This design was run with a modified .lib file in place of the original IHP SG13G2 PDK's. Gate delays, capacitances and power were changed (see the excerpt below), so these are not the results of the original IHP SG13G2. The PDK's .lef, .gds and wire RC files are unchanged.

<file path="config.mk">
export PLATFORM = ihp-sg13g2
export DESIGN_NAME = booth_mult_seq
export DESIGN_NICKNAME = d
export VERILOG_FILES = /design/src/rtl/booth_mult_seq.sv
export SDC_FILE = /design/constraint.sdc
export NUM_CORES = 1
export LEC_CHECK = 0
export ABC_AREA = 1
export BUFFER_PORTS_ARGS = -buffer_cell sg13g2_buf_2
export CORE_ASPECT_RATIO = 0.5
export CORE_MARGIN = 20
export CORE_UTILIZATION = 54
export DETAILED_ROUTE_END_ITERATION = 6
export GPL_TIMING_DRIVEN = 0
export LIB_FILES = /design/modified/sg13g2_stdcell_typ_1p20V_25C.lib
export MAX_ROUTING_LAYER = Metal4
export PLACE_DENSITY = 0.78
export SKIP_LAST_GASP = 1
export SYNTH_ARGS = -nofsm -noshare
export SYNTH_HDL_FRONTEND = slang
export SYNTH_SLANG_ARGS = --single-unit
</file>
<file path="constraint.sdc">
create_clock -name clk -period 4.2 [get_ports clk]
set_input_delay 1.26 -clock clk [delete_from_list [all_inputs] [get_ports clk]]
set_output_delay 1.26 -clock clk [all_outputs]
set_load 0.02 [all_outputs]
</file>
<file path="src/rtl/booth_mult_seq.sv">
// Sequential radix-2 Booth multiplier: one add/subtract/no-op step plus an
// arithmetic right shift per cycle, with a start/busy/done handshake.
module booth_mult_seq #(
  parameter int WIDTH = 32,
  parameter int CNT_W = 6
) (
  input  logic             clk,
  input  logic             reset,
  input  logic             start,
  input  logic [WIDTH-1:0] multiplicand,
  input  logic [WIDTH-1:0] multiplier,
  output logic             busy,
  output logic             done,
  output logic [WIDTH-1:0] product_hi,
  output logic [WIDTH-1:0] product_lo,
  output logic             sub_en,
  output logic             add_en
);

  typedef enum logic [1:0] {
    S_IDLE,
    S_RUN,
    S_DONE
  } state_e;

  state_e           state_q;
  logic [WIDTH:0]   a_q, m_q;
  logic [WIDTH-1:0] q_q;
  logic             q1_q;
  logic [CNT_W-1:0] cnt_q;
  logic [WIDTH-1:0] hi_q, lo_q;
  logic             done_q;

  logic [WIDTH:0]   addend_d, a_sum_d, a_d;
  logic [WIDTH-1:0] q_d;
  logic             q1_d;

  // Booth decode of {Q[0], q_1}; only meaningful while iterating.
  always_comb begin
    // NOTE: every output gets a default first so no path leaves it unassigned (no latch).
    sub_en = 1'b0;
    add_en = 1'b0;
    if (state_q == S_RUN) begin
      unique case ({q_q[0], q1_q})
        2'b01:   add_en = 1'b1;
        2'b10: begin
          add_en = 1'b1;
          sub_en = 1'b1;
        end
        default: ;
      endcase
    end
  end

  // Conditional-invert-and-add: subtract is A + ~M + 1 via invert and carry-in.
  always_comb begin
    addend_d = m_q ^ {(WIDTH+1){sub_en}};
    a_sum_d  = add_en ? (a_q + addend_d + {{WIDTH{1'b0}}, sub_en}) : a_q;
    a_d      = {a_sum_d[WIDTH], a_sum_d[WIDTH:1]};
    q_d      = {a_sum_d[0], q_q[WIDTH-1:1]};
    q1_d     = q_q[0];
  end

  always_ff @(posedge clk) begin
    // NOTE: reset clears every register here, including the product holding registers.
    if (reset) begin
      state_q <= S_IDLE;
      a_q     <= '0;
      m_q     <= '0;
      q_q     <= '0;
      q1_q    <= 1'b0;
      cnt_q   <= '0;
      hi_q    <= '0;
      lo_q    <= '0;
      done_q  <= 1'b0;
    end else begin
      // NOTE: non-blocking assignments so every register sees pre-edge values.
      unique case (state_q)
        S_IDLE: begin
          done_q <= 1'b0;
          if (start) begin
            a_q     <= '0;
            q_q     <= multiplier;
            q1_q    <= 1'b0;
            m_q     <= {multiplicand[WIDTH-1], multiplicand};
            cnt_q   <= '0;
            state_q <= S_RUN;
          end
        end
        S_RUN: begin
          a_q   <= a_d;
          q_q   <= q_d;
          q1_q  <= q1_d;
          cnt_q <= cnt_q + CNT_W'(1);
          if (cnt_q == CNT_W'(WIDTH - 1)) begin
            hi_q    <= a_d[WIDTH-1:0];
            lo_q    <= q_d;
            done_q  <= 1'b1;
            state_q <= S_DONE;
          end
        end
        S_DONE: begin
          done_q  <= 1'b0;
          state_q <= S_IDLE;
        end
        default: state_q <= S_IDLE;
      endcase
    end
  end

  assign busy       = (state_q == S_RUN);
  assign done       = done_q;
  assign product_hi = hi_q;
  assign product_lo = lo_q;

endmodule

</file>
<file path="ihp-sg13g2_excerpts/config.mk">
# Excerpt of ihp-sg13g2/config.mk
# A value set with ?= is a default, which the design's own settings replace.
export DONT_USE_CELLS += \
sg13g2_lgcp_1 \
sg13g2_sighold \
sg13g2_slgcp_1 \
sg13g2_dfrbp_2
export IO_PLACER_V ?= Metal2
export IO_PLACER_H ?= Metal3
export CORE_MARGIN ?= 17.5
export PLACE_DENSITY ?= 0.65
export MIN_ROUTING_LAYER    ?= Metal2
export MAX_ROUTING_LAYER    ?= Metal5
</file>
<file path="ihp-sg13g2_excerpts/tech.lef">
# Excerpt of ihp-sg13g2/lef/sg13g2_tech.lef
LAYER Metal2
  TYPE ROUTING ;
  DIRECTION VERTICAL ;
  PITCH 0.48 ;
  WIDTH 0.20 ;
END Metal2
LAYER Metal3
  TYPE ROUTING ;
  DIRECTION HORIZONTAL ;
  PITCH 0.42 ;
  WIDTH 0.20 ;
END Metal3
LAYER Metal4
  TYPE ROUTING ;
  DIRECTION VERTICAL ;
  PITCH 0.48 ;
  WIDTH 0.20 ;
END Metal4
LAYER Metal5
  TYPE ROUTING ;
  DIRECTION HORIZONTAL ;
  PITCH 0.42 ;
  WIDTH 0.20 ;
END Metal5
# Excerpt of ihp-sg13g2/lef/sg13g2_stdcell.lef
SITE CoreSite
  CLASS CORE ;
  SIZE 0.48 BY 3.78 ;
END CoreSite
</file>
<file path="ihp-sg13g2_excerpts/setRC.tcl">
# Excerpt of ihp-sg13g2/setRC.tcl
# kohm/um and pF/um, for estimates until the routed wires are extracted.
set_layer_rc -layer Metal2 -resistance 2.53519E-03 -capacitance 1.69121E-04
set_layer_rc -layer Metal3 -resistance 1.54329E-03 -capacitance 1.82832E-04
set_layer_rc -layer Metal4 -resistance 6.31424E-04 -capacitance 1.66454E-04
set_layer_rc -layer Metal5 -resistance 6.84051E-04 -capacitance 8.57431E-05
set_wire_rc -signal -resistance 2.07259E-03 -capacitance 1.73072E-04
set_wire_rc -clock -resistance 2.48603E-03 -capacitance 1.44812E-04
</file>
<file path="ihp-sg13g2_excerpts/modified/cells.lib">
/* modified .lib (not the original values) */
/* An excerpt, not the whole library; the values are the modified ones that the flow read. It holds,
   for a selection of cell families, the type with the most instances after synthesis (run 1). Some
   cells of the worst setup path after layout (run 1) are included. Some of that path's arcs have
   their delay table, with only the index points near the path's slews and loads. Further tables are
   examples, with their first few index points only. Everything else is left out. */
/* /design/modified/sg13g2_stdcell_typ_1p20V_25C.lib (modified) */
library (sg13g2_stdcell_typ_1p20V_25C) {
  delay_model : table_lookup;
  capacitive_load_unit (1,pf);
  leakage_power_unit : "1pW";
  time_unit : "1ns";
  voltage_unit : "1V";
  nom_voltage : 1.2;
  power_lut_template (POWER_7x7ds1) {
    variable_1 : input_transition_time;
    variable_2 : total_output_net_capacitance;
  }
  lu_table_template (TIMING_DELAY_7x7ds1) {
    variable_1 : input_net_transition;
    variable_2 : total_output_net_capacitance;
  }
  power_lut_template (passive_POWER_7x1ds1) {
    variable_1 : input_transition_time;
  }
  cell (sg13g2_a21oi_1) {
    area : 9.072;
    cell_leakage_power : 82.4234;
    pin (Y) {
      direction : "output";
      function : "!((A1*A2)+B1)";
      max_capacitance : 0.3;
      timing () {
        related_pin : "A1";
        timing_sense : negative_unate;
        timing_type : combinational;
        cell_rise (TIMING_DELAY_7x7ds1) {
          index_1 ("0.0186, 0.0966, 0.174");
          index_2 ("0.001, 0.0234, 0.039");
          values ( \
            "0.0548849, 0.209083, 0.314421", \
            "0.0849979, 0.24706, 0.352894", \
            "0.101482, 0.278989, 0.38617" \
          );
        }
      }
    }
    pin (A1) {
      direction : "input";
      capacitance : 0.00244128;
    }
    pin (A2) {
      direction : "input";
      capacitance : 0.00247009;
    }
    pin (B1) {
      direction : "input";
      capacitance : 0.00233141;
    }
  }
  cell (sg13g2_and2_1) {
    area : 9.072;
    cell_leakage_power : 166.508;
    pin (X) {
      direction : "output";
      function : "(A*B)";
      max_capacitance : 0.3;
      timing () {
        related_pin : "A";
        timing_sense : positive_unate;
        timing_type : combinational;
        cell_rise (TIMING_DELAY_7x7ds1) {
          index_1 ("0.0186, 0.0966, 0.174");
          index_2 ("0.001, 0.0234, 0.039");
          values ( \
            "0.0941424, 0.191816, 0.253875", \
            "0.139852, 0.238908, 0.300858", \
            "0.169848, 0.270077, 0.332348" \
          );
        }
      }
    }
    pin (A) {
      direction : "input";
      capacitance : 0.00205947;
    }
    pin (B) {
      direction : "input";
      capacitance : 0.00205426;
    }
  }
  cell (sg13g2_buf_1) {
    area : 7.2576;
    cell_leakage_power : 118.039;
    pin (X) {
      direction : "output";
      function : "A";
      max_capacitance : 0.3;
    }
    pin (A) {
      direction : "input";
      capacitance : 0.00190125;
    }
  }
  cell (sg13g2_buf_8) {
    area : 23.5872;
    pin (X) {
      direction : "output";
      function : "A";
      max_capacitance : 2.4;
      timing () {
        related_pin : "A";
        timing_sense : positive_unate;
        timing_type : combinational;
        cell_fall (TIMING_DELAY_7x7ds1) {
          index_1 ("0.0186, 0.0966, 0.174");
          index_2 ("0.001, 0.1872");
          values ( \
            "0.075649, 0.154301", \
            "0.120238, 0.200341", \
            "0.149924, 0.232625" \
          );
        }
      }
    }
    pin (A) {
      direction : "input";
      capacitance : 0.00719526;
    }
  }
  cell (sg13g2_dfrbpq_1) {
    area : 48.9888;
    cell_leakage_power : 408.413;
    pin (Q) {
      direction : "output";
      function : "IQ";
      max_capacitance : 0.3;
      timing () {
        related_pin : "CLK";
        timing_sense : non_unate;
        timing_type : rising_edge;
        cell_rise (TIMING_DELAY_7x7ds1) {
          index_1 ("0.0186, 0.0966, 0.174");
          index_2 ("0.001, 0.0234, 0.039");
          values ( \
            "0.151623, 0.214909, 0.256926", \
            "0.188067, 0.251911, 0.29404", \
            "0.212965, 0.276693, 0.318811" \
          );
        }
      }
    }
    pin (CLK) {
      direction : "input";
      capacitance : 0.00218805;
      internal_power () {
        rise_power (passive_POWER_7x1ds1) {
          index_1 ("0.0186, 0.0966");
          values ( \
            "0.00773276, 0.00746235" \
          );
        }
      }
    }
    pin (D) {
      direction : "input";
      capacitance : 0.0011215;
    }
    pin (RESET_B) {
      direction : "input";
      capacitance : 0.00401846;
    }
    ff (IQ,IQN) {
      clear : "RESET_B'";
      clocked_on : "CLK";
      next_state : "D";
    }
  }
  cell (sg13g2_inv_1) {
    area : 5.4432;
    cell_leakage_power : 86.9444;
    pin (Y) {
      direction : "output";
      function : "!(A)";
      max_capacitance : 0.3;
    }
    pin (A) {
      direction : "input";
      capacitance : 0.00306817;
    }
  }
  cell (sg13g2_inv_4) {
    area : 10.8864;
    pin (Y) {
      direction : "output";
      function : "!(A)";
      max_capacitance : 1.2;
      timing () {
        related_pin : "A";
        timing_sense : negative_unate;
        timing_type : combinational;
        cell_fall (TIMING_DELAY_7x7ds1) {
          index_1 ("0.0186, 0.0966, 0.174");
          index_2 ("0.001, 0.0936");
          values ( \
            "0.0180537, 0.0800469", \
            "0.0354981, 0.130621", \
            "0.0443266, 0.168306" \
          );
        }
      }
    }
    pin (A) {
      direction : "input";
      capacitance : 0.0120066;
    }
  }
  cell (sg13g2_nand2_1) {
    area : 7.2576;
    cell_leakage_power : 102.369;
    pin (Y) {
      direction : "output";
      function : "!(A*B)";
      max_capacitance : 0.3;
    }
    pin (A) {
      direction : "input";
      capacitance : 0.00279935;
    }
    pin (B) {
      direction : "input";
      capacitance : 0.00288878;
    }
  }
  cell (sg13g2_nand2_2) {
    area : 10.8864;
    pin (Y) {
      direction : "output";
      function : "!(A*B)";
      max_capacitance : 0.6;
      timing () {
        related_pin : "A";
        timing_sense : negative_unate;
        timing_type : combinational;
        cell_rise (TIMING_DELAY_7x7ds1) {
          index_1 ("0.0186, 0.0966, 0.174");
          index_2 ("0.001, 0.0468");
          values ( \
            "0.0212626, 0.0901608", \
            "0.0405308, 0.134526", \
            "0.0498408, 0.169482" \
          );
        }
      }
    }
    pin (A) {
      direction : "input";
      capacitance : 0.00542387;
    }
    pin (B) {
      direction : "input";
      capacitance : 0.00554174;
    }
  }
  cell (sg13g2_nor2_1) {
    area : 7.2576;
    cell_leakage_power : 99.5082;
    pin (Y) {
      direction : "output";
      function : "!(A+B)";
      max_capacitance : 0.3;
      internal_power () {
        related_pin : "B";
        rise_power (POWER_7x7ds1) {
          index_1 ("0.0186, 0.0966, 0.174");
          index_2 ("0.001, 0.0234");
          values ( \
            "0.00150292, 0.00178403", \
            "0.00144679, 0.0016136", \
            "0.00155047, 0.00159872" \
          );
        }
      }
    }
    pin (A) {
      direction : "input";
      capacitance : 0.00258458;
    }
    pin (B) {
      direction : "input";
      capacitance : 0.0024812;
    }
  }
  cell (sg13g2_nor2b_1) {
    area : 9.072;
    pin (Y) {
      direction : "output";
      function : "!(A+!B_N)";
      max_capacitance : 0.3;
      timing () {
        related_pin : "A";
        timing_sense : negative_unate;
        timing_type : combinational;
        cell_rise (TIMING_DELAY_7x7ds1) {
          index_1 ("0.0186, 0.0966, 0.174");
          index_2 ("0.001, 0.0234");
          values ( \
            "0.0377945, 0.179854", \
            "0.0623319, 0.217595", \
            "0.0755594, 0.253378" \
          );
        }
      }
    }
    pin (A) {
      direction : "input";
      capacitance : 0.00248496;
    }
    pin (B_N) {
      direction : "input";
      capacitance : 0.00192604;
    }
  }
  cell (sg13g2_o21ai_1) {
    area : 9.072;
    cell_leakage_power : 101.312;
    pin (Y) {
      direction : "output";
      function : "!((A1+A2)*B1)";
      max_capacitance : 0.3;
      timing () {
        related_pin : "A1";
        timing_sense : negative_unate;
        timing_type : combinational;
        cell_rise (TIMING_DELAY_7x7ds1) {
          index_1 ("0.0186, 0.0966");
          index_2 ("0.001, 0.0234");
          values ( \
            "0.0875624, 0.292951", \
            "0.124906, 0.335402" \
          );
        }
      }
      internal_power () {
        related_pin : "B1";
        rise_power (POWER_7x7ds1) {
          index_1 ("0.0186, 0.0966");
          index_2 ("0.001, 0.0234, 0.039");
          values ( \
            "0.00157079, 0.00204713, 0.00204006", \
            "0.00142854, 0.00182821, 0.00186435" \
          );
        }
      }
    }
    pin (A1) {
      direction : "input";
      capacitance : 0.00300068;
    }
    pin (A2) {
      direction : "input";
      capacitance : 0.00297313;
    }
    pin (B1) {
      direction : "input";
      capacitance : 0.00285657;
    }
  }
  cell (sg13g2_tiehi) {
    area : 7.2576;
    cell_leakage_power : 55.1628;
    pin (L_HI) {
      direction : "output";
      function : "1";
    }
  }
  cell (sg13g2_xnor2_1) {
    area : 14.5152;
    cell_leakage_power : 153.866;
    pin (Y) {
      direction : "output";
      function : "!(A^B)";
      max_capacitance : 0.3;
      timing () {
        related_pin : "B";
        timing_sense : non_unate;
        timing_type : combinational;
        cell_rise (TIMING_DELAY_7x7ds1) {
          index_1 ("0.174, 0.3294, 0.6408");
          index_2 ("0.001, 0.0234");
          values ( \
            "0.141644, 0.380755", \
            "0.178156, 0.471957", \
            "0.227746, 0.61175" \
          );
        }
      }
    }
    pin (A) {
      direction : "input";
      capacitance : 0.00607153;
    }
    pin (B) {
      direction : "input";
      capacitance : 0.00549537;
    }
  }
}
</file>
Results with the modified .lib:
======== The excerpt's cells in the synthesized netlist (run 1) ========
cells by type
  cell type                      count  area of all instances (um2)
  dfrbpq_1                       170    8,328.1
  nor2_1                         170    1,233.8
  inv_1                          132    718.5
  o21ai_1                        127    1,152.1
  nand2_1                        122    885.4
  a21oi_1                        105    952.6
  buf_1                          57     413.7
  xnor2_1                        40     580.6
  nand2_2                        39     424.6
  nor2b_1                        33     299.4
  buf_8                          2      47.2
  and2_1                         2      18.1
  inv_4                          1      10.9
  tiehi                          1      7.3
  types not in the excerpt (14)  137    1,552.1
  total                          1,138  16,624.4

======== Slew, load and delay along the final worst setup path (run 1) ========
With extracted wires. A load is pins plus wire; the timer also models wire resistance, so a delay can differ from the table's value at that load.
start of the path
  path kind ............................... reg2reg
  clock arrival at the launching flip-flop .. 0.4269 ns
arc by arc
  cell type        arc       edges         input wire delay (ns)  slew at the input (ns)  fanout  load (pF)  cell delay (ns)
  dfrbpq_1         CLK -> Q  rise -> rise  0.0000                 0.0328                  3       0.0224     0.2187
  inv_4            A -> Y    rise -> fall  0.0004                 0.0951                  2       0.0083     0.0426
  nor2_2           B -> Y    fall -> rise  0.0001                 0.0278                  1       0.0101     0.0663
  buf_8            A -> X    rise -> rise  0.0001                 0.0631                  7       0.0399     0.1111
  nand2_2          A -> Y    rise -> fall  0.0009                 0.0406                  1       0.0077     0.0511
  buf_8            A -> X    fall -> fall  0.0000                 0.0430                  7       0.0506     0.1104
  buf_16           A -> X    fall -> fall  0.0007                 0.0406                  3       0.0362     0.0956
  buf_1            A -> X    fall -> fall  0.0003                 0.0279                  8       0.0658     0.2465
  xnor2_1          B -> Y    fall -> rise  0.0005                 0.2488                  2       0.0111     0.2786
  nand2b_1         A_N -> Y  rise -> rise  0.0002                 0.2470                  2       0.0154     0.1702
  nand2_2          A -> Y    rise -> fall  0.0002                 0.0798                  2       0.0101     0.0699
  inv_1            A -> Y    fall -> rise  0.0001                 0.0525                  2       0.0080     0.0581
  [15 not listed]  -         -             -                      -                       -       -          -
  nand2_2          A -> Y    fall -> rise  0.0002                 0.1346                  2       0.0104     0.0670
  nand2_2          A -> Y    rise -> fall  0.0001                 0.0525                  1       0.0059     0.0504
  nand2_2          A -> Y    fall -> rise  0.0000                 0.0368                  3       0.0195     0.0559
  nand2_2          A -> Y    rise -> fall  0.0003                 0.0638                  1       0.0064     0.0551
  nand2_2          A -> Y    fall -> rise  0.0001                 0.0461                  3       0.0178     0.0565
  nand2_1          A -> Y    rise -> fall  0.0002                 0.0563                  2       0.0082     0.0772
  nand2_1          A -> Y    fall -> rise  0.0000                 0.0656                  1       0.0033     0.0451
  nand2_1          A -> Y    rise -> fall  0.0000                 0.0522                  1       0.0049     0.0602
  nand3_1          A -> Y    fall -> rise  0.0001                 0.0463                  1       0.0087     0.0605
  nand2_1          A -> Y    rise -> fall  0.0002                 0.0944                  2       0.0087     0.0943
  nor2b_1          A -> Y    fall -> rise  0.0001                 0.0733                  1       0.0065     0.0921
  nor2b_1          A -> Y    rise -> fall  0.0001                 0.0836                  1       0.0018     0.0450
end of the path
  arrival time ............................ 3.9507 ns
  data required time ...................... 4.5138 ns
  path slack .............................. 0.5632 ns

Results with the modified .lib:
==> run_results.csv, run 1 <==
group,metric,value,unit
status,status,"finished, violations left",
status,violations,"fanout limit",
placement,pre_cts_slack,647,ps
pwr,leakage,654,nW
die,well_tap_count,0,
global_route,overflow,0,
pwr,ir_drop,4.00,mV
finish,nets,1620,
min_path,min_path_type,"flop to flop",
detailed_routing,wl_per_cell,25.7,um
global_route,grt_antenna_before_repair,0,
global_route,grt_use_metal3,17.7,%
finish,diodes,0,
clock_tree,cts_setup_buffers,0,
sta,worst_clock_skew,7.57,ps
clock_tree,cts_tree,"built",
die,fp.coreArea,30000,sq um
detailed_routing,route.detailed.drc,0,
sta,worst_slack,563,ps
die,die_x,288,um
critical_path,cpMostUsedCell,"nand2_2",
sta,finalSetupViolCount,0,
critical_path,worstPathMaxFanout,8,
pwr,power.density,164,nW/um^2
critical_path,crit_arrival,3950,ps
critical_path,cp.required,4510,ps
clock_tree,hold_buffers,0,
synthesis,avgSynthCellArea,14.6,sq um
clock_tree,cts_max_level,5,
pwr,p_comb_share,8.0,%
detailed_routing,num_vias,8875,
sta,period_minus_slack,3640,ps
critical_path,crit_type,"flop to flop",
synthesis,synth_seq_area_share,50.1,%
critical_path,worstSetupStartpointType,"flop",
sta,finalCritPeriodShare,86.6,%
detailed_routing,metal3_length,17600,um
pwr,p_int,0.00277,W
synthesis,synth_cell_types,28,
placement,hpwl,32100,um
finish,postLayoutCoreUtil,70.4,%
detailed_routing,ant_nets,0,
detailed_routing,drt_wl_total,40100,um
clock_tree,cts_buffer_depth,3,
global_route,grt.total_usage,15.5,%
detailed_routing,wl_metal2,20800,um
sta,rsz0062_at_grt,"no",
pwr,switching_power,0.000683,W
critical_path,cp_top_family,"simple AND/OR/NAND/NOR gates",
critical_path,crit_buf_inv,6,
sta,slew_violations,0,
synthesis,yosysWarnings,1,
clock_tree,cts_resized,0,
clock_tree,cts-root-buf,"buf_8",
sta,fmax,275,MHz
finish,finalInstanceArea,21100,sq um
global_route,grt.busiest_layer,"Metal2",
global_route,use_metal2,27.8,%
detailed_routing,drtIter0Drc,600,
detailed_routing,drt_first_pass_iters,5,
global_route,grt_pass1_wl,61600,um
pwr,seqPwrFrac,46.1,%
sta,fin_setup_tns,0,ps
detailed_routing,metal4_length,1700,um
flow_run,drv_cap,0,
sta,drv_fanout,1,
synthesis,ys_seq_elements,170,
global_route,grt_pass1_vias,8947,
die,start_util,55.5,%
global_route,grt_start_max_net_pins,17,
clock_tree,clock-sinks,170,
finish,n_fill_cell,1431,
sta,finalHoldViolCount,0,
critical_path,slowest_delay,280,ps
detailed_routing,viasPerCell,5.69,
synthesis,syn_area,16600,sq um
finish,drive_gt1_share,16.0,%
synthesis,ys_top_cells_by_area,"dfrbpq_1, nor2_1, o21ai_1",
clock_tree,clock_latency,430,ps
die,die_h,164,um
synthesis,synth_top_cell_by_area,"dfrbpq_1",
clock_tree,cts_made_buffers,49,
critical_path,cp_slowest_cell,"xnor2_1",
pwr,power.clock.fraction,45.9,%
synthesis,synth_top_area_share,50.1,%
critical_path,end_kind,"flop",
die,io_pins,135,
placement,place_area,19500,sq um
clock_tree,path_clk_slew,30,ps
synthesis,syn_inst,1138,
sta,tightest_slew,344,ps
sta,slew_headroom,86.3,%
pwr,switching_share,19.8,%
die,num_rows,32,
finish,syn_to_final_growth,26.9,%
die,die-area,47300,sq um
placement,portBuffers,133,
global_route,grt_util_metal4,0.284,%
placement,place_congestion,0.639,
area by class of cell:
class,count,area (sq um),share of cell area [%]
buffer,63,533,2.53
clock buffer,59,1590,7.56
inverter,136,751,3.56
multi-input combinational,768,7010,33.2
sequential,170,8330,39.5
tie,170,1230,5.85
timing repair buffer,195,1660,7.85
worst paths after layout:
| check | startpoint | endpoint | slack (ps) | cells past startpoint |
|---|---|---|---|---|
| max | state_q[0]$_SDFFE_PP0P_ | product_hi[28]$_SDFFE_PP0P_ | 560 | 38 |
| min | product_lo[1]$_SDFFE_PP0P_ | product_lo[1]$_SDFFE_PP0P_ | 290 | 2 |
| max reg2reg | state_q[0]$_SDFFE_PP0P_ | product_hi[28]$_SDFFE_PP0P_ | 560 | 38 |
| min reg2reg | product_lo[1]$_SDFFE_PP0P_ | product_lo[1]$_SDFFE_PP0P_ | 290 | 2 |
layer usage:
layer,share of wire [%],vias up
Metal4,4.2,0
Metal2,52,4057
Metal5,0,-
Metal3,44,322
Metal1,-,4496
synthesized netlist by cell type:
cell        n
dfrbpq_1  170
nor2_1    170
inv_1     132
o21ai_1   127
nand2_1   122
a21oi_1   105
buf_1      57
xnor2_1    40
nand2_2    39
nor2b_1    33
nand3_1    31
a22oi_1    26
a221oi_1   24
nand2b_1   17
a21o_1      9
xor2_1      8
nor2_2      6
nor3_1      4
buf_2       3
inv_2       3
nor4_1      3
and2_1      2
buf_8       2
a21oi_2     1
buf_16      1
inv_4       1
nor2b_2     1
tiehi       1
metrics by stage:
step / hold slack (ps) / std cells / power [W]
detailed placement: 280 / 1502 / 0.00187
global placement: 279 / 1440 / 0.00185
global route: 302 / 1561 / 0.00356
floorplan: 267 / 1307 / 0.00177
finish: 287 / 1561 / 0.00346
CTS: 289 / 1561 / 0.00345
sequential cells by signal, summed over array words and instances (netlist names):
register,count
a_q,32
done,1
product_hi,32
state_q,2
q_q,32
m_q,32
product_lo,32
cnt_q,6
q1_q,1
cell families (layout without fill, tap and decap cells):
logic type | after synthesis | after routing | synth area share [%]
AOI/OAI and AO/OA | 292 | 292 | 17.2
buffers and inverters | 199 | 453 | 7.73
DFF | 170 | 170 | 50.1
other | 1 | 170 | 0.0437
and+or+nand+nor | 428 | 428 | 20.7
xor gates and xnor gates | 48 | 48 | 4.19
cell usage in the layout (no fill, tap or decap), types with 3 or more instances in the layout:
cell and instances:
nor2_1 170, dfrbpq_1 170, tiehi 170, buf_2 146
inv_1 132, o21ai_1 127, nand2_1 122, buf_1 119
a21oi_1 105, xnor2_1 40, nand2_2 39, buf_8 35
nor2b_1 33, nand3_1 31, a22oi_1 26, a221oi_1 24
buf_16 17, nand2b_1 17, a21o_1 9, xor2_1 8
nor2_2 6, nor3_1 4, inv_2 3, nor4_1 3
power by group through the flow:
stage          clock network (W)  registers (W)  logic [W]
3_3_place_gp                   0        0.00161   0.000242
2_1_floorplan                  0        0.00160   0.000172
4_1_cts                  0.00159        0.00159   0.000268
3_5_place_dp                   0        0.00161   0.000266
6_report                 0.00159        0.00159   0.000276
5_1_grt                  0.00166        0.00159   0.000308
worst reg2reg max path, delay by kind of cell (launching register included):
family | cells | stage delay (ps)
DFF | 1 | 220
buffers and inverters | 6 | 670
and+or+nand+nor | 31 | 2360
xor gates and xnor gates | 1 | 280
Power figures use the tool's default switching activity.
==> run 2, diff against run 1 <==
--- a/config.mk
+++ b/config.mk
@@ -10,6 +10,7 @@
 export CORE_ASPECT_RATIO = 0.5
 export CORE_MARGIN = 20
 export CORE_UTILIZATION = 54
+export CTS_BUF_LIST = sg13g2_buf_4 sg13g2_buf_8 sg13g2_buf_16
 export DETAILED_ROUTE_END_ITERATION = 6
 export GPL_TIMING_DRIVEN = 0
 export LIB_FILES = /design/modified/sg13g2_stdcell_typ_1p20V_25C.lib
Results with the modified .lib:
==> run_results.csv, run 2 (synthesis gave the netlist of run 1 again) <==
group,metric,value,unit
flow_run,drv_cap,0,
placement,place_congestion,0.639,
sta,fmax,273,MHz
detailed_routing,drtIter0Drc,589,
finish,diodes,0,
finish,layout_common_cells,"nor2_1, dfrbpq_1, tiehi",
sta,worst_clock_skew,9.51,ps
clock_tree,cts_setup_buffers,0,
global_route,grt_start_max_net_pins,17,
detailed_routing,viasPerCell,5.64,
critical_path,worstSetupStartpointType,"flop",
critical_path,cp.required,4520,ps
sta,finalHoldViolCount,0,
clock_tree,path_clk_slew,30,ps
clock_tree,clock-sinks,170,
die,fp.coreArea,30000,sq um
clock_tree,cts_made_buffers,49,
finish,nets,1620,
die,die_x,288,um
clock_tree,cts_tree,"built",
global_route,grt_pass1_vias,8954,
pwr,ir_drop,4.02,mV
global_route,grt.busiest_layer,"Metal2",
die,io_pins,135,
sta,finalCritPeriodShare,87.3,%
sta,finalSetupViolCount,0,
placement,pre_cts_slack,647,ps
detailed_routing,route.detailed.drc,0,
clock_tree,cts_resized,0,
global_route,overflow,0,
sta,period_minus_slack,3670,ps
detailed_routing,num_vias,8811,
critical_path,crit_arrival,3980,ps
finish,drive_gt1_share,15.3,%
sta,hold_ws,288,ps
die,die_h,164,um
die,num_rows,32,
placement,hpwl,32100,um
clock_tree,cts_buffer_depth,3,
detailed_routing,wl_per_cell,25.7,um
finish,syn_to_final_growth,26.7,%
critical_path,worstPathMaxFanout,8,
die,die-area,47300,sq um
min_path,min_path_type,"flop to flop",
clock_tree,clock_latency,430,ps
status,status,"finished, violations left",
sta,fin_setup_tns,0,ps
die,start_util,55.5,%
detailed_routing,drt_wl_total,40100,um
critical_path,crit_buf_inv,6,
status,violations,"fanout limit",
detailed_routing,ant_nets,0,
sta,worst_slack,534,ps
placement,portBuffers,133,
critical_path,cp_slowest_cell,"xnor2_1",
clock_tree,hold_buffers,0,
sta,drv_fanout,1,
clock_tree,cts-root-buf,"buf_8",
sta,tightest_slew,351,ps
sta,slew_violations,0,
sta,rsz0062_at_grt,"no",
critical_path,slowest_delay,300,ps
pwr,power.density,163,nW/um^2
die,well_tap_count,0,
pwr,leakage,656,nW
global_route,grt_pass1_wl,61600,um
global_route,grt.total_usage,15.5,%
critical_path,end_kind,"flop",
global_route,grt_antenna_before_repair,0,
critical_path,cpMostUsedCell,"nand2_2",
critical_path,cp_top_family,"simple AND/OR/NAND/NOR gates",
global_route,grt_util_metal4,0.123,%
pwr,total_power,0.00342,W
sta,slew_headroom,86.0,%
critical_path,crit_type,"flop to flop",
global_route,grt_use_metal3,17.8,%
clock_tree,cts_max_level,5,
detailed_routing,drt_first_pass_iters,5,
global_route,use_metal2,27.9,%
## run 2: worst paths after layout
check | start | end | slack [ps] | depth (start not counted)
hold / removal | product_lo[1]$_SDFFE_PP0P_ | product_lo[1]$_SDFFE_PP0P_ | 290 | 2
setup / recovery | state_q[0]$_SDFFE_PP0P_ | product_hi[28]$_SDFFE_PP0P_ | 530 | 38
hold reg to reg | product_lo[1]$_SDFFE_PP0P_ | product_lo[1]$_SDFFE_PP0P_ | 290 | 2
setup reg to reg | state_q[0]$_SDFFE_PP0P_ | product_hi[28]$_SDFFE_PP0P_ | 530 | 38
## run 2: power breakdown
group          total (W)  internal (W)  switching, W
sequential       0.00159       0.00158     0.0000162
clock            0.00155       0.00107      0.000487
combinational   0.000277     0.0000917      0.000185
total            0.00342       0.00274      0.000688
## run 2: tightest hold or removal path, cell delays in order, from the launching register on
cell,delay [ps]
dfrbpq_1,170
inv_1,30
a21oi_1,50
## run 2: layout make-up
| type | instances | area (sq um) |
|---|---|---|
| flip-flops and latches | 170 | 8330 |
| multi-input cells | 768 | 7010 |
| fillers | 1432 | 8890 |
| repair buffers | 195 | 1660 |
| clock buffers | 49 | 1500 |
| clock inverters | 10 | 54.4 |
| plain buffers | 63 | 533 |
| inverters | 136 | 751 |
| tie cells | 170 | 1230 |
## run 2: stage by stage
stage / instances / utilization, % / instance area (sq um)
floorplan: 1307 / - / 17900
detailed placement: 1502 / 65.1 / 19500
CTS: 1561 / 70.3 / 21100
global route: 1561 / 70.3 / 21100
finish: 1561 / 70.3 / 21100
global placement: 1440 / 63.6 / 19100
## run 2: routing by layer
metal | wire (um) | vias to the layer above | part of all wire [%]
Metal5 | 0 | - | 0
Metal4 | 1650 | 0 | 4.1
Metal3 | 17600 | 296 | 44
Metal2 | 20900 | 4019 | 52
Metal1 | - | 4496 | -
==> run 3, diff against run 2 <==
--- a/config.mk
+++ b/config.mk
@@ -6,7 +6,7 @@
 export NUM_CORES = 1
 export LEC_CHECK = 0
 export ABC_AREA = 1
-export BUFFER_PORTS_ARGS = -buffer_cell sg13g2_buf_2
+export BUFFER_PORTS_ARGS = -buffer_cell sg13g2_buf_1
 export CORE_ASPECT_RATIO = 0.5
 export CORE_MARGIN = 20
 export CORE_UTILIZATION = 54
@@ -17,6 +17,7 @@
 export MAX_ROUTING_LAYER = Metal4
 export PLACE_DENSITY = 0.78
 export SKIP_LAST_GASP = 1
+export SLEW_MARGIN = 20
 export SYNTH_ARGS = -nofsm -noshare
 export SYNTH_HDL_FRONTEND = slang
 export SYNTH_SLANG_ARGS = --single-unit
Results with the modified .lib:
==> run_results.csv, run 3 (synthesis gave the netlist of run 1 again) <==
group,metric,value,unit
status,status,"finished, violations left",
status,violations,"fanout limit",
detailed_routing,wl_per_cell,25.8,um
sta,finalCritPeriodShare,87.8,%
detailed_routing,metal3_length,17600,um
finish,layout_commonest_cell,"buf_1",
detailed_routing,wl_metal2,20800,um
detailed_routing,route.detailed.drc,0,
finish,drive_gt1_share,6.79,%
die,well_tap_count,0,
sta,fmax,271,MHz
finish,finalInstanceArea,20800,sq um
critical_path,cpMostUsedCell,"nand2_2",
sta,worst_clock_skew,11.1,ps
sta,period_minus_slack,3690,ps
min_path,min_path_type,"flop to flop",
global_route,grt_pass1_wl,62000,um
sta,slew_headroom,85.8,%
critical_path,cp_top_family,"simple AND/OR/NAND/NOR gates",
sta,drv_fanout,1,
global_route,overflow,0,
global_route,grt_antenna_before_repair,0,
global_route,grt_start_max_net_pins,17,
critical_path,cp.required,4510,ps
clock_tree,cts_max_level,5,
pwr,ir_drop,3.37,mV
clock_tree,cts_setup_buffers,0,
detailed_routing,ant_nets,0,
clock_tree,clock-sinks,170,
sta,finalSetupViolCount,0,
critical_path,worstSetupStartpointType,"flop",
critical_path,slowest_delay,290,ps
finish,diodes,0,
finish,nets,1620,
placement,place_congestion,0.643,
finish,layout_common_cells,"buf_1, nor2_1, dfrbpq_1, tiehi, inv_1",
critical_path,end_kind,"flop",
global_route,grt_pass1_vias,9017,
die,fp.coreArea,30000,sq um
die,io_pins,135,
sta,finalHoldViolCount,0,
pwr,power.density,165,nW/um^2
placement,place_area,19300,sq um
sta,slew_violations,0,
placement,hpwl,32000,um
critical_path,crit_buf_inv,5,
sta,tightest_slew,357,ps
sta,rsz0062_at_grt,"no",
clock_tree,cts-root-buf,"buf_8",
die,start_util,55.5,%
detailed_routing,num_vias,8839,
clock_tree,cts_buffer_depth,3,
sta,fin_setup_tns,0,ps
finish,syn_to_final_growth,25.3,%
die,die-area,47300,sq um
detailed_routing,viasPerCell,5.66,
die,die_h,164,um
critical_path,worstPathMaxFanout,8,
detailed_routing,drt_wl_total,40300,um
critical_path,cp_slowest_cell,"xnor2_1",
clock_tree,clock_latency,430,ps
clock_tree,path_clk_slew,30,ps
placement,portBuffers,133,
detailed_routing,drtIter0Drc,526,
detailed_routing,metal4_length,1790,um
flow_run,drv_cap,0,
clock_tree,cts_made_buffers,49,
critical_path,crit_arrival,4000,ps
global_route,grt.total_usage,15.7,%
critical_path,crit_type,"flop to flop",
clock_tree,cts_resized,0,
clock_tree,cts_tree,"built",
die,die_x,288,um
clock_tree,hold_buffers,0,
pwr,leakage,656,nW
detailed_routing,drt_first_pass_iters,4,
die,num_rows,32,
run 3: changes by cell type in the layout (fill, tap and decap cells not counted):
cell / change
buf_1: +133
buf_2: -133
run 3: metal layers:
metal	up-vias	track usage, %	part of all wire (%)
Metal1	4509	-	-
Metal2	3997	28.1	52
Metal3	333	17.8	44
Metal4	0	0.407	4.4
Metal5	-	-	0
run 3: worst register-to-register path, delay by kind of cell, from the launching register on:
family,cells,stage delay (ps)
xor+xnor,1,290
flops,1,230
simple gates,34,2440
buf+inv,5,620
run 3: report_power, final:
group	internal [W]	switching (W)
Clock	0.00107	0.000502
Combinational	0.0000858	0.000186
Sequential	0.00158	0.0000160
Total	0.00273	0.000703
run 3: final timing paths:
path	startpoint	slack [ps]	cells past startpoint	to
worst max-delay path	state_q[0]$_SDFFE_PP0P_	510	40	product_hi[29]$_SDFFE_PP0P_
worst max register to register	state_q[0]$_SDFFE_PP0P_	510	40	product_hi[29]$_SDFFE_PP0P_
worst min register to register	product_lo[0]$_SDFFE_PP0P_	290	2	product_lo[0]$_SDFFE_PP0P_
worst min-delay path	product_lo[0]$_SDFFE_PP0P_	290	2	product_lo[0]$_SDFFE_PP0P_
run 3: cell type report:
cell class	count	area [sq um]
Fill cell	1467	9130
Sequential cell	170	8330
Multi-Input combinational cell	768	7010
Clock buffer	49	1500
Timing Repair Buffer	195	1420
Tie cell	170	1230
Inverter	136	751
Buffer	63	533
Clock inverter	10	54.4
run 3: through the flow:
| step | hold WS (ps) | worst slack, ps | power, W | utilization (%) | std cells |
|---|---|---|---|---|---|
| after floorplan | 267 | 1500 | 0.00177 | - | 1307 |
| after global placement | 278 | 1150 | 0.00184 | 62.8 | 1440 |
| after detailed placement | 281 | 594 | 0.00187 | 64.3 | 1502 |
| after CTS | 291 | 542 | 0.00342 | 69.5 | 1561 |
| after global routing | 306 | 180 | 0.00354 | 69.5 | 1561 |
| final | 289 | 511 | 0.00343 | 69.5 | 1561 |
